$ cat src/rtl/ex_mem_latch.sv
// EX/MEM pipeline register with stall/flush control, forward-hit detection
// against the instruction in EX, and a saturating bubble counter.
`default_nettype none

module ex_mem_latch #(
    parameter int DATA_W = 32,
    parameter int CNT_W  = 16
) (
    input  logic              clk,
    input  logic              rst,
    input  logic              stall,
    input  logic              flush,
    input  logic              in_valid,
    input  logic [1:0]        ctlwb_in,
    input  logic [2:0]        ctlm_in,
    input  logic [DATA_W-1:0] adder_in,
    input  logic              aluzero_in,
    input  logic [DATA_W-1:0] aluout_in,
    input  logic [DATA_W-1:0] readdat2_in,
    input  logic [4:0]        muxout_in,
    input  logic [4:0]        idex_rs,
    input  logic [4:0]        idex_rt,
    input  logic              clr_cnt,
    output logic              out_valid,
    output logic [1:0]        wb_ctlout,
    output logic              branch,
    output logic              memread,
    output logic              memwrite,
    output logic [DATA_W-1:0] add_result,
    output logic              zero,
    output logic [DATA_W-1:0] alu_result,
    output logic [DATA_W-1:0] rdata2out,
    output logic [4:0]        five_bit_muxout,
    output logic              fwd_rs,
    output logic              fwd_rt,
    output logic [CNT_W-1:0]  bubble_cnt
);

    localparam logic [CNT_W-1:0] c_CNT_ONE = {{(CNT_W-1){1'b0}}, 1'b1};

    logic              r_valid;
    logic [1:0]        r_wb;
    logic [2:0]        r_m;
    logic [DATA_W-1:0] r_add;
    logic              r_zero;
    logic [DATA_W-1:0] r_alu;
    logic [DATA_W-1:0] r_rdat2;
    logic [4:0]        r_dst;
    logic [CNT_W-1:0]  r_cnt;

    logic w_load;
    logic w_bubble;
    logic w_dst_live;

    assign w_load   = !flush && !stall;
    // A bubble is either an explicit flush or a load of a non-instruction.
    assign w_bubble = flush || (w_load && !in_valid);

    // Pipeline payload: flush clears only validity/control, data holds.
    always_ff @(posedge clk or posedge rst) begin
        if (rst) begin
            r_valid <= 1'b0;
            r_wb    <= 2'b00;
            r_m     <= 3'b000;
            r_add   <= '0;
            r_zero  <= 1'b0;
            r_alu   <= '0;
            r_rdat2 <= '0;
            r_dst   <= 5'd0;
        end else if (flush) begin
            r_valid <= 1'b0;
            r_wb    <= 2'b00;
            r_m     <= 3'b000;
        end else if (!stall) begin
            r_valid <= in_valid;
            r_wb    <= in_valid ? ctlwb_in : 2'b00;
            r_m     <= in_valid ? ctlm_in : 3'b000;
            r_add   <= adder_in;
            r_zero  <= aluzero_in;
            r_alu   <= aluout_in;
            r_rdat2 <= readdat2_in;
            r_dst   <= muxout_in;
        end
    end

    // clr_cnt wins over both increment and stall.
    always_ff @(posedge clk or posedge rst) begin
        if (rst) begin
            r_cnt <= '0;
        end else if (clr_cnt) begin
            r_cnt <= '0;
        end else if (w_bubble && !(&r_cnt)) begin
            r_cnt <= r_cnt + c_CNT_ONE;
        end
    end

    // Register 0 is hardwired and must never be forwarded.
    assign w_dst_live = r_valid && r_wb[1] && (r_dst != 5'd0);

    assign fwd_rs          = w_dst_live && (r_dst == idex_rs);
    assign fwd_rt          = w_dst_live && (r_dst == idex_rt);
    assign out_valid       = r_valid;
    assign wb_ctlout       = r_wb;
    assign branch          = r_m[2];
    assign memread         = r_m[1];
    assign memwrite        = r_m[0];
    assign add_result      = r_add;
    assign zero            = r_zero;
    assign alu_result      = r_alu;
    assign rdata2out       = r_rdat2;
    assign five_bit_muxout = r_dst;
    assign bubble_cnt      = r_cnt;

endmodule

`default_nettype wire
$ cat config.mk
export PLATFORM = asap7
export DESIGN_NAME = ex_mem_latch
export DESIGN_NICKNAME = d
export VERILOG_FILES = /design/src/rtl/ex_mem_latch.sv
export SDC_FILE = /design/constraint.sdc
export NUM_CORES = 1
export LEC_CHECK = 0
export BUFFER_PORTS_ARGS = -buffer_cell BUFx2_ASAP7_75t_R
export CAP_MARGIN = 20
export CORE_MARGIN = 1
export CORE_UTILIZATION = 35
export CORNER = BC
export DETAILED_ROUTE_END_ITERATION = 7
export GPL_ROUTABILITY_DRIVEN = 0
export PLACE_DENSITY = 0.69
export REMOVE_ABC_BUFFERS = 1
export SKIP_CTS_REPAIR_TIMING = 1
export SYNTH_ARGS = -nofsm -noshare
export SYNTH_HDL_FRONTEND = slang
export SYNTH_SLANG_ARGS = --single-unit
$ cat constraint.sdc
# times in ps, capacitances in fF
create_clock -name clk -period 590 [get_ports clk]
set_input_delay 59 -clock clk [delete_from_list [all_inputs] [get_ports clk]]
set_output_delay 59 -clock clk [all_outputs]
set_load 3 [all_outputs]
After elaboration in Yosys (flattened, before gate mapping) --
Index checks and enable logic that the tools add are counted.
Operators by class: equality and inequality tests 3, bitwise gates (word level) 2, $add $sub $neg 1, reduce and logical (&&, ||, !) cells 16, multiplexer cells 10
Operator list (number):
- 16-bit 2-to-1 mux | 2
- 16-bit by 1-bit adder with 16-bit output, second input constant | 1
- 16-bit AND reduction | 1
- 5-bit equality test | 2
- 3-bit 2-to-1 mux | 3
- 1-bit logical AND | 7
- 2-bit 2-to-1 mux | 3
- 5-bit nonzero test | 1
- 1-bit logical NOT | 4
- 1-bit 2-to-1 mux | 2
- 2-bit by 1-bit inequality test with 1-bit output, second input constant | 1
- 1-bit inverter | 2
- 2-bit AND reduction | 1
- 2-bit nonzero test | 1
- 1-bit logical OR | 1
Word-level totals: logic and storage cells 41, output and inout bits 126, register bits 124

Logic depth before layout (Yosys ltp) --
Gate-level depths: netlist (run 1).
depth after elaboration 7, depth in mapped cells 7

Worst setup path before layout (run 1) --
OpenSTA, ideal clock, no wires.
path kind input-to-reg, from in stall, to reg r_dst[0], in the netlist five_bit_muxout[0], arrival time 191.9 ps, stages on the path 7, required time 575.3 ps, slack 383.4 ps, path through BUFx2 OR2x2 BUFx2 BUFx2 BUFx2 NAND2x1 OA21x2
Between the ends: cells in the longest elaborated chain, start to end 2
Ends and longest elaborated chain:
- from (decl) | RTL line 11 | input logic stall,
- 1-bit inverter (no line)
- 2-bit AND reduction (no line)
- to (signal assigned) | RTL line 82 | r_dst <= muxout_in;
- to (decl) | RTL line 48 | logic [4:0] r_dst;
No other way between the ends. A chain may end at the register's enable or synchronous reset.

Worst setup path in the final report (run 1) --
from reg r_dst[0], in the netlist five_bit_muxout[0], to out fwd_rs
Between the ends: cells in the longest elaborated chain, start to end 3, elaborated cells between the ends (all ways) 4, those cells by class 1 x eq/ne; 3 x reduce/logical
Ends and longest elaborated chain:
- 5-bit nonzero test | RTL line 98 | assign w_dst_live = r_valid && r_wb[1] && (r_dst != 5'd0);
- 1-bit logical AND | RTL line 98
- 1-bit logical AND (*) | RTL line 100 | assign fwd_rs = w_dst_live && (r_dst == idex_rs);
- to (decl) | RTL line 34 | output logic fwd_rs,
Mark *: on every way between the ends. The rest lies on a longest branch, timed or not.

==> reports/metrics.yaml, run 1 <==
status: "finished clean"
grt_pass1_wl_mm: 2.97
synth_area_leader_cell: "DFFASRHQNx1"
hold_path_class: "input port to flip-flop"
avgRoutedWirePerCell_um: 1.78
synth_comb_area_leader: "compound AO/OA/AOI/OAI gates"
vias: 6242
syn_to_final_growth_pct: 35.0
cts-root-buf: "BUFx4"
cp.required_ps: 531
grt_overflow: 0
firstDrtPassIters: 3
crit_arrival_ps: 208
totalWireLength_mm: 1.92
synth.area.top_cells: "DFFASRHQNx1 55%, OA21x2 13%, NAND2x1 11%, INVx1 6.6%, BUFx2 2.1%"
final_max_slew_viol_count: 0
synth_compound_area_frac: 0.170
nNetsFinal: 1072
syn_inst: 583
skew_ps: 4.02
design.portCount: 249
hold-worst-slack_ps: 10.8
syn_area_sq_um: 85.4
synth_xor_area_frac: 0.0188
start_util: 0.357
crit_fanout: 4
port_buffers: 248
cts.clk_slew.worst_paths_ps: 13
ys_ff_latch: 124
dpl.hpwl_mm: 1.45
synth_top_area_frac: 0.550
diodes: 0
die_h_um: 17.6
yosysSeqAreaShare: 0.550
via_per_inst: 5.81
p_leak_nw: 56.8
worst-setup-path-type: "flip-flop to primary output"
clock_sinks: 124
drc: 0
clk_path_buf_depth: 2
first_iter_violations: 73
die_w_um: 17.6
grt_max_degree: 95
drive_gt1_frac: 0.440
slew_headroom: 0.275
die_area_sq_um: 310
h-tree-depth: 4
finalSetupTns_ps: 0
core_region_area_sq_um: 239
synthDistinctLibCells: 29
hold_viol: 0
startpoint_type: "flip-flop"
synth_area_per_cell_sq_um: 0.146
grt_pass1_vias: 5986
fillers: 1295
synth_adder_area_share: 0
cts_tree: "done"
cts_buffers: 17
worst_slew_pin_slew_ps: 232
total_power_mw: 0.879
num_rows: 57
period_share: 0.452
setup_viol: 0
ant_nets: 0
worst_setup_path_end_kind: "primary output"
regToRegSetupSlack_ps: 343
final_cell_mix: "248 x BUFx2, 127 x INVx1, 124 x DFFASRHQNx1, 124 x TIEHIx1, 106 x OA21x2"
ys_warn_count: 1
peakVddDrop_v: 0.00230
layout_commonest_cell: "BUFx2"
min_period_ps: 267
grtUsageTotal: 0.0750
clk_latency_ps: 61
max_freq_mhz: 3750
grt_setup_unrepaired: "false"
power_density_mw_per_mm2: 7620
yosys.area_share.simple: 0.166
max-cap-violations: 0
## worst paths after layout
| kind | startpoint | endpoint | cells after the start |
|---|---|---|---|
| worst min-delay path | aluout_in[2] | alu_result[2]$_DFFE_PP0P_ | 2 |
| max in group asynchronous | rst | alu_result[28]$_DFFE_PP0P_ | 3 |
| min in group asynchronous | rst | alu_result[23]$_DFFE_PP0P_ | 2 |
| worst min register to register | bubble_cnt[15]$_DFFE_PP0P_ | bubble_cnt[15]$_DFFE_PP0P_ | 1 |
| worst max register to register | bubble_cnt[4]$_DFFE_PP0P_ | bubble_cnt[2]$_DFFE_PP0P_ | 4 |
| worst max-delay path | five_bit_muxout[0]$_DFFE_PP0P_ | fwd_rs | 5 |
## final cells by class
class,instances,area (sq um),share of cell area
Sequential cell,124,47.0,0.408
Clock buffer,19,3.78,0.0327
Timing Repair Buffer,253,18.8,0.163
Tap cell,114,3.32,0.0288
Tie cell,124,5.42,0.0470
Clock inverter,12,1.06,0.00923
Multi-Input combinational cell,301,30.3,0.263
Inverter,128,5.63,0.0488
## per-layer routing
layer | GRT usage | wire, um
M2 | 0.164 | 699
M3 | 0.135 | 844
M4 | 0.0441 | 252
M5 | 0.0303 | 117
M6 | 0 | 0
M7 | 0 | 0
## kinds of logic (layout without fill, tap and decap cells)
logic type | count (synthesis) | count (layout)
AOI/OAI and AO/OA | 136 | 136
xor gates and xnor gates | 10 | 10
buffers and inverters | 157 | 412
DFF | 124 | 124
other | 1 | 124
and+or+nand+nor | 155 | 155
## synth_stat cells
master       number
INVx1           128
NAND2x1         105
AND3x1            8
NOR2x1            8
BUFx12f           1
TIEHIx1           1
AO21x1           11
DFFASRHQNx1     124
AOI21x1           5
OA21x2          106
AND5x1            3
BUFx2            25
AND2x2            9
AO22x1            2
OA211x2           5
NAND3x1           1
OR2x2             3
BUFx6f            2
XOR2x2           10
AOI211x1          6
NAND3x2           1
OR3x1             3
OR4x1             8
OR4x2             1
AND4x1            3
AO31x2            1
BUFx5             1
AND3x2            1
AND4x2            1
## critical path, cell delays in order, from the launching register on
cell	delay, ps
DFFASRHQNx1	54
INVx1	12
OR4x1	26
OA211x2	24
AND4x1	13
BUFx2	17
## power breakdown
group	leakage, nW	switching [mW]	internal [mW]
Sequential	14.8	0.0274	0.304
Clock	4.39	0.146	0.191
Combinational	37.6	0.105	0.105
## state kept, by name, indices dropped and copies added, names as in the netlist
| register | cells |
|---|---|
| rdata2out | 32 |
| alu_result | 32 |
| wb_ctlout | 2 |
| r_m | 3 |
| zero | 1 |
| five_bit_muxout | 5 |
| bubble_cnt | 16 |
| out_valid | 1 |
| add_result | 32 |
## metrics by stage
| step | util | worst slack, ps | std cells | cell area, sq um |
|---|---|---|---|---|
| floorplan | - | 222 | 677 | 88.3 |
| global placement | 0.460 | 309 | 1043 | 110 |
| detailed placement | 0.462 | 314 | 1044 | 110 |
| CTS | 0.482 | 322 | 1075 | 115 |
| global route | 0.482 | 315 | 1075 | 115 |
| finish | 0.482 | 323 | 1075 | 115 |
Note: power is estimated with default switching activity, not from simulation.
==> inputs of run 2 (changes only) <==
--- a/config.mk
+++ b/config.mk
@@ -5,6 +5,7 @@
 export SDC_FILE = /design/constraint.sdc
 export NUM_CORES = 1
 export LEC_CHECK = 0
+export ABC_AREA = 1
 export BUFFER_PORTS_ARGS = -buffer_cell BUFx2_ASAP7_75t_R
 export CAP_MARGIN = 20
 export CORE_MARGIN = 1
@@ -12,7 +13,7 @@
 export CORNER = BC
 export DETAILED_ROUTE_END_ITERATION = 7
 export GPL_ROUTABILITY_DRIVEN = 0
-export PLACE_DENSITY = 0.69
+export PLACE_DENSITY = 0.71
 export REMOVE_ABC_BUFFERS = 1
 export SKIP_CTS_REPAIR_TIMING = 1
 export SYNTH_ARGS = -nofsm -noshare
==> constraint.sdc (replaced) <==
# times in ps, capacitances in fF
create_clock -name clk -period 220 [get_ports clk]
set_input_delay 22 -clock clk [delete_from_list [all_inputs] [get_ports clk]]
set_output_delay 22 -clock clk [all_outputs]
set_load 3 [all_outputs]
==> reports/metrics.yaml, run 2 <==
placedInstanceArea_sq_um: 113  # +2.6%
design.portCount: 249  # unchanged
first_iter_violations: 170  # +130%
cp.required_ps: 198  # -333 ps
grtUsagem4: 0.0564  # +0.0123
fin_area_sq_um: 137  # +19%
yosysMostFrequentCell: "INVx1"
h-tree-depth: 4  # unchanged
grt_overflow: 0  # unchanged
synth_area_per_cell_sq_um: 0.139  # -5.0%
peakVddDrop_v: 0.00776  # +240%
synth_top_area_frac: 0.543  # -0.00751
fin_util: 0.568  # +0.0862
critPathMaxStageDelay_ps: 55  # +2 ps
firstDrtPassIters: 4  # +1
reg2reg_depth: 8  # +4
dpl.hpwl_mm: 1.60  # +11%
wl_m3_mm: 1.08  # +28%
grt_pass1_vias: 6239  # +4.2%
wl_m4_um: 304  # +21%
synth_commonest_cells: "134 x INVx1, 127 x NOR2x1, 124 x DFFASRHQNx1, 108 x AO21x1, 40 x NAND2x1"
slowest_stage: "DFFASRHQNx1"
diodes: 0  # unchanged
grt_use_m3: 0.139  # +0.00354
die_w_um: 17.7  # +0.61%
clk_latency_ps: 61  # about the same
num_rows: 57  # unchanged
slew_headroom: 0.554  # +0.279
synthFlopType: "DFFASRHQNx1"
grtUsageTotal: 0.0794  # +0.00442
failed_checks: "negative hold slack, negative setup slack"
status: "finished, violations left"
regToRegSetupSlack_ps: 18  # -325 ps
worst-setup-path-type: "flip-flop to primary output"
cts.clk_slew.worst_paths_ps: 13  # about the same
synth.area.top_cells: "DFFASRHQNx1 54%, NOR2x1 13%, AO21x1 11%, INVx1 6.8%, NAND2x1 4.0%"
hold-worst-slack_ps: -29.1  # -39.8 ps
min_period_ps: 225
ys_warn_count: 1  # unchanged
worst_slew_pin_slew_ps: 143  # -89.2 ps
via_per_inst: 5.66  # -2.6%
fillers: 1149  # -11%
hold_viol: 83  # +83
start_util: 0.359  # +0.00244
crit_fanout: 5  # +1
use_m2: 0.167  # +0.00208
drive_gt1_frac: 0.442  # +0.00188
yosysSeqAreaShare: 0.543  # -0.00751
startpoint_type: "flip-flop"
top_usage_layer: "M2"
avgRoutedWirePerCell_um: 1.69  # -5.3%
max_freq_mhz: 4440
ant_nets: 0  # unchanged
final_max_slew_viol_count: 0  # unchanged
skew_ps: 3.96  # -0.0533 ps
ys_ff_latch: 124  # unchanged
cts_tree: "done"
p_leak_nw: 63.5  # +12%
core_region_area_sq_um: 241  # +0.69%
synth_area_leader_cell: "DFFASRHQNx1"
drc: 0  # unchanged
final_cell_mix: "474 x BUFx2, 133 x INVx1, 126 x NOR2x1"
syn_inst: 622  # +6.7%
crit_arrival_ps: 203  # -5 ps
period_share: 1.02
power_density_mw_per_mm2: 18300  # +140%
clk_path_buf_depth: 2  # unchanged
cts_buffers: 17  # unchanged
port_buffers: 248  # unchanged
total_power_mw: 2.51  # +190%
synthArstFlopShare: 1.00  # unchanged
worst_setup_path_end_kind: "primary output"
syn_to_final_growth_pct: 58.1
wirelength_m2_um: 782  # +12%
grt_setup_unrepaired: "true"
postLayoutSetupSlackWorst_ps: -5.20  # -328 ps
worstPathCellList: "XOR2x2, AND4x1, AND3x1, BUFx3"
preCtsSetupSlack_ps: 26.4  # -288 ps
die_h_um: 17.7  # +0.61%
grt_max_degree: 49  # -48%
layout_commonest_cell: "BUFx2"
synthDistinctLibCells: 20  # -31%
vias: 7723  # +24%
totalWireLength_mm: 2.30  # +20%
clock_sinks: 124  # unchanged
hold_path_class: "input port to asynchronous set/reset pin"
cts-root-buf: "BUFx4"
grt_pass1_wl_mm: 3.22  # +8.3%
max-cap-violations: 0  # unchanged
nNetsFinal: 1361  # +27%
syn_area_sq_um: 86.6  # +1.4%
setup_viol: 2  # +2
die_area_sq_um: 314  # +1.2%
-- run 2: cell types whose count changed after synthesis, moves of 4 or more --
cell / previous run / this run
OAI21x1: 0 / 18
AO21x1: 11 / 108
AND2x2: 9 / 4
INVx1: 128 / 134
AOI211x1: 6 / 0
OR4x1: 8 / 0
AND3x1: 8 / 4
AO32x1: 0 / 5
NOR2x1: 8 / 127
OA21x2: 106 / 0
AOI21x1: 5 / 10
OA211x2: 5 / 0
NAND2x1: 105 / 40
-- run 2: area by class of cell --
class	instances	area (sq um)	share of cell area
Clock inverter	14	2.54	0.0185
Timing Repair Buffer	500	37.4	0.273
Tap cell	114	3.32	0.0243
Multi-Input combinational cell	337	31.7	0.232
Inverter	134	5.89	0.0430
Clock buffer	18	3.60	0.0263
Sequential cell	124	47.0	0.343
Tie cell	124	5.42	0.0396
-- run 2: worst paths after layout --
check | to | from
min in group clk | rdata2out[29]$_DFFE_PP0P_ | readdat2_in[29]
worst max-delay path | fwd_rt | five_bit_muxout[0]$_DFFE_PP0P_
worst min register to register | bubble_cnt[2]$_DFFE_PP0P_ | bubble_cnt[2]$_DFFE_PP0P_
max in group asynchronous | five_bit_muxout[3]$_DFFE_PP0P_ | rst
worst max register to register | bubble_cnt[3]$_DFFE_PP0P_ | bubble_cnt[4]$_DFFE_PP0P_
worst min-delay path | add_result[0]$_DFFE_PP0P_ | rst
-- run 2: worst max-delay path, delay by kind of cell (launching register included) --
| family | cells | cell delay [ps] |
|---|---|---|
| XOR/XNOR | 1 | 31 |
| buffers and inverters | 1 | 15 |
| flip-flops | 1 | 55 |
| AND/OR/NAND/NOR | 2 | 40 |
-- run 2: power breakdown --
| group | leakage, nW | internal (mW) | switching [mW] |
|---|---|---|---|
| combinational | 44.9 | 0.371 | 0.344 |
| clock | 4.63 | 0.511 | 0.437 |
| sequential | 14.0 | 0.765 | 0.0803 |
-- run 2: layer usage --
metal | part of all wire | vias up
M7 | 0 | -
M6 | 0 | 0
M5 | 0.058 | 0
M4 | 0.13 | 148
M3 | 0.47 | 572
M2 | 0.34 | 4013
M1 | - | 2990
-- run 2: cell families (layout without fill, tap and decap cells) --
kind of cell,after synthesis,in the layout,synth area share
buffers and inverters,160,666,0.0906
other,1,124,0.000505
AOI/OAI and AO/OA,142,142,0.156
and+or+nand+nor,184,184,0.189
DFF,124,124,0.543
xor gates and xnor gates,11,11,0.0204
-- run 2: per-stage QoR --
stage / cells / TNS (ps) / hold slack, ps
finish: 1365 / -9.01 / -29.1
global route: 1365 / -23.5 / -31.1
CTS: 1129 / -24.6 / -31.1
detailed placement: 1097 / 0 / 36.2
global placement: 1097 / 0 / 36.2
floorplan: 719 / -38649 / 23.6
==> inputs of run 3 (changes only) <==
--- a/config.mk
+++ b/config.mk
@@ -6,14 +6,14 @@
 export NUM_CORES = 1
 export LEC_CHECK = 0
 export ABC_AREA = 1
-export BUFFER_PORTS_ARGS = -buffer_cell BUFx2_ASAP7_75t_R
+export BUFFER_PORTS_ARGS = -buffer_cell BUFx4_ASAP7_75t_R
 export CAP_MARGIN = 20
 export CORE_MARGIN = 1
 export CORE_UTILIZATION = 35
 export CORNER = BC
 export DETAILED_ROUTE_END_ITERATION = 7
 export GPL_ROUTABILITY_DRIVEN = 0
-export PLACE_DENSITY = 0.71
+export PLACE_DENSITY = 0.66
 export REMOVE_ABC_BUFFERS = 1
 export SKIP_CTS_REPAIR_TIMING = 1
 export SYNTH_ARGS = -nofsm -noshare
==> reports/metrics.yaml, run 3 (synthesis gave the netlist of run 2 again) <==
status: "finished, violations left"
failed_checks: "negative hold slack, negative setup slack"
vias: 7415  # -4.0%
grt_setup_unrepaired: "true"
design.portCount: 249  # unchanged
clk_latency_ps: 64  # +2 ps
die_area_sq_um: 314  # unchanged
dpl.hpwl_mm: 1.57  # -1.9%
grt_max_degree: 49  # unchanged
grt_pass1_vias: 6021  # -3.5%
worst-setup-path-type: "flip-flop to primary output"
period_share: 1.01  # -0.0145
worst_setup_path_end_kind: "primary output"
hold-worst-slack_ps: -21.2  # +7.81 ps
max-cap-violations: 0  # unchanged
cts_tree: "done"
crit_arrival_ps: 200  # -3 ps
critPathBufInv: 1  # unchanged
cp.required_ps: 198  # about the same
via_per_inst: 5.43  # -4.1%
peakVddDrop_v: 0.00659  # -15%
start_util: 0.359  # unchanged
finalSetupTns_ps: -2.88  # +6.13 ps
critPathMaxStageDelay_ps: 55  # about the same
final_max_slew_viol_count: 0  # unchanged
die_w_um: 17.7  # unchanged
power_density_mw_per_mm2: 17900  # -2.4%
total_power_mw: 2.57  # +2.3%
worstPathCellList: "XOR2x2, AND3x1, AND4x1, BUFx4f"
drive_gt1_frac: 0.442  # +0.000446
grt_overflow: 0  # unchanged
cts-root-buf: "BUFx4"
port_buffers: 248  # unchanged
hold_path_class: "input port to asynchronous set/reset pin"
diodes: 0  # unchanged
postLayoutSetupSlackWorst_ps: -2.01  # +3.19 ps
setup_viol: 2  # unchanged
firstDrtPassIters: 4  # unchanged
worst_slew_pin_slew_ps: 109  # -34.3 ps
clk_path_buf_depth: 2  # unchanged
cts_buffers: 17  # unchanged
p_leak_nw: 70.8  # +12%
grtUsageTotal: 0.0784  # -0.00107
startpoint_type: "flip-flop"
regToRegSetupSlack_ps: 23  # +5 ps
crit_fanout: 5  # unchanged
num_rows: 57  # unchanged
skew_ps: 3.89  # -0.0758 ps
syn_to_final_growth_pct: 65.8
hold_viol: 73  # -12%
fillers: 1227  # +6.8%
cts.clk_slew.worst_paths_ps: 12  # about the same
min_period_ps: 222  # -3.19 ps
ant_nets: 0  # unchanged
die_h_um: 17.7  # unchanged
first_iter_violations: 117  # -31%
preCtsSetupSlack_ps: 28.2  # +1.87 ps
nNetsFinal: 1362  # +0.073%
avgRoutedWirePerCell_um: 1.63  # -3.6%
clock_sinks: 124  # unchanged
slowest_stage: "DFFASRHQNx1"
final_cell_mix: "247 x BUFx4, 230 x BUFx2, 133 x INVx1"
layout_commonest_cell: "BUFx4"
max_freq_mhz: 4500  # +1.4%
slew_headroom: 0.661  # +0.107
grt_pass1_wl_mm: 3.15  # -2.2%
drc: 0  # unchanged
cp_top_family: "flip-flops"
core_region_area_sq_um: 241  # unchanged
totalWireLength_mm: 2.22  # -3.6%
h-tree-depth: 4  # unchanged
-- run 3: power by group --
part | internal, mW | switching, mW | leakage [nW] | total [mW]
Combinational | 0.463 | 0.340 | 52.3 | 0.803
Sequential | 0.765 | 0.0792 | 14.0 | 0.844
Clock | 0.508 | 0.410 | 4.47 | 0.918
Total | 1.74 | 0.829 | 70.8 | 2.57
-- run 3: final cells by class --
type,instances,area (sq um),area share
Clock inverter,13,2.10,0.0146
Timing Repair Buffer,501,44.4,0.309
Inverter,134,5.89,0.0410
Multi-Input combinational cell,337,31.7,0.221
Tie cell,124,5.42,0.0378
Tap cell,114,3.32,0.0232
Sequential cell,124,47.0,0.328
Clock buffer,19,3.67,0.0256
-- run 3: through the flow --
stage	util	instances	instance area, sq um
global placement	0.498	1094	120
floorplan	-	719	90.0
detailed placement	0.498	1094	120
CTS	0.522	1126	126
global route	0.596	1366	144
finish	0.596	1366	144
-- run 3: worst register-to-register path, stage by stage (launching register included) --
cell and delay (ps):
DFFASRHQNx1 49, NOR2x1 18, NAND2x1 23, NOR2x1 19
NAND2x1 12, AOI21x1 17, BUFx3 28, NAND2x1 14
OAI21x1 9
-- run 3: worst paths after layout --
kind | startpoint | endpoint | depth (start not counted)
setup / recovery | five_bit_muxout[3]$_DFFE_PP0P_ | fwd_rs | 4
hold / removal | rst | rdata2out[10]$_DFFE_PP0P_ | 2
setup reg to reg | bubble_cnt[8]$_DFFE_PP0P_ | bubble_cnt[12]$_DFFE_PP0P_ | 8
hold reg to reg | bubble_cnt[2]$_DFFE_PP0P_ | bubble_cnt[2]$_DFFE_PP0P_ | 1
max in group asynchronous | rst | add_result[18]$_DFFE_PP0P_ | 3
min in group clk | adder_in[6] | add_result[6]$_DFFE_PP0P_ | 2
-- run 3: per-layer routing --
metal	vias to the layer above	GRT usage	wire [um]
M6	0	0	0
M4	144	0.0650	312
M2	3815	0.161	763
M1	2992	-	-
M3	464	0.130	1020
M7	-	0	0
M5	0	0.0380	123
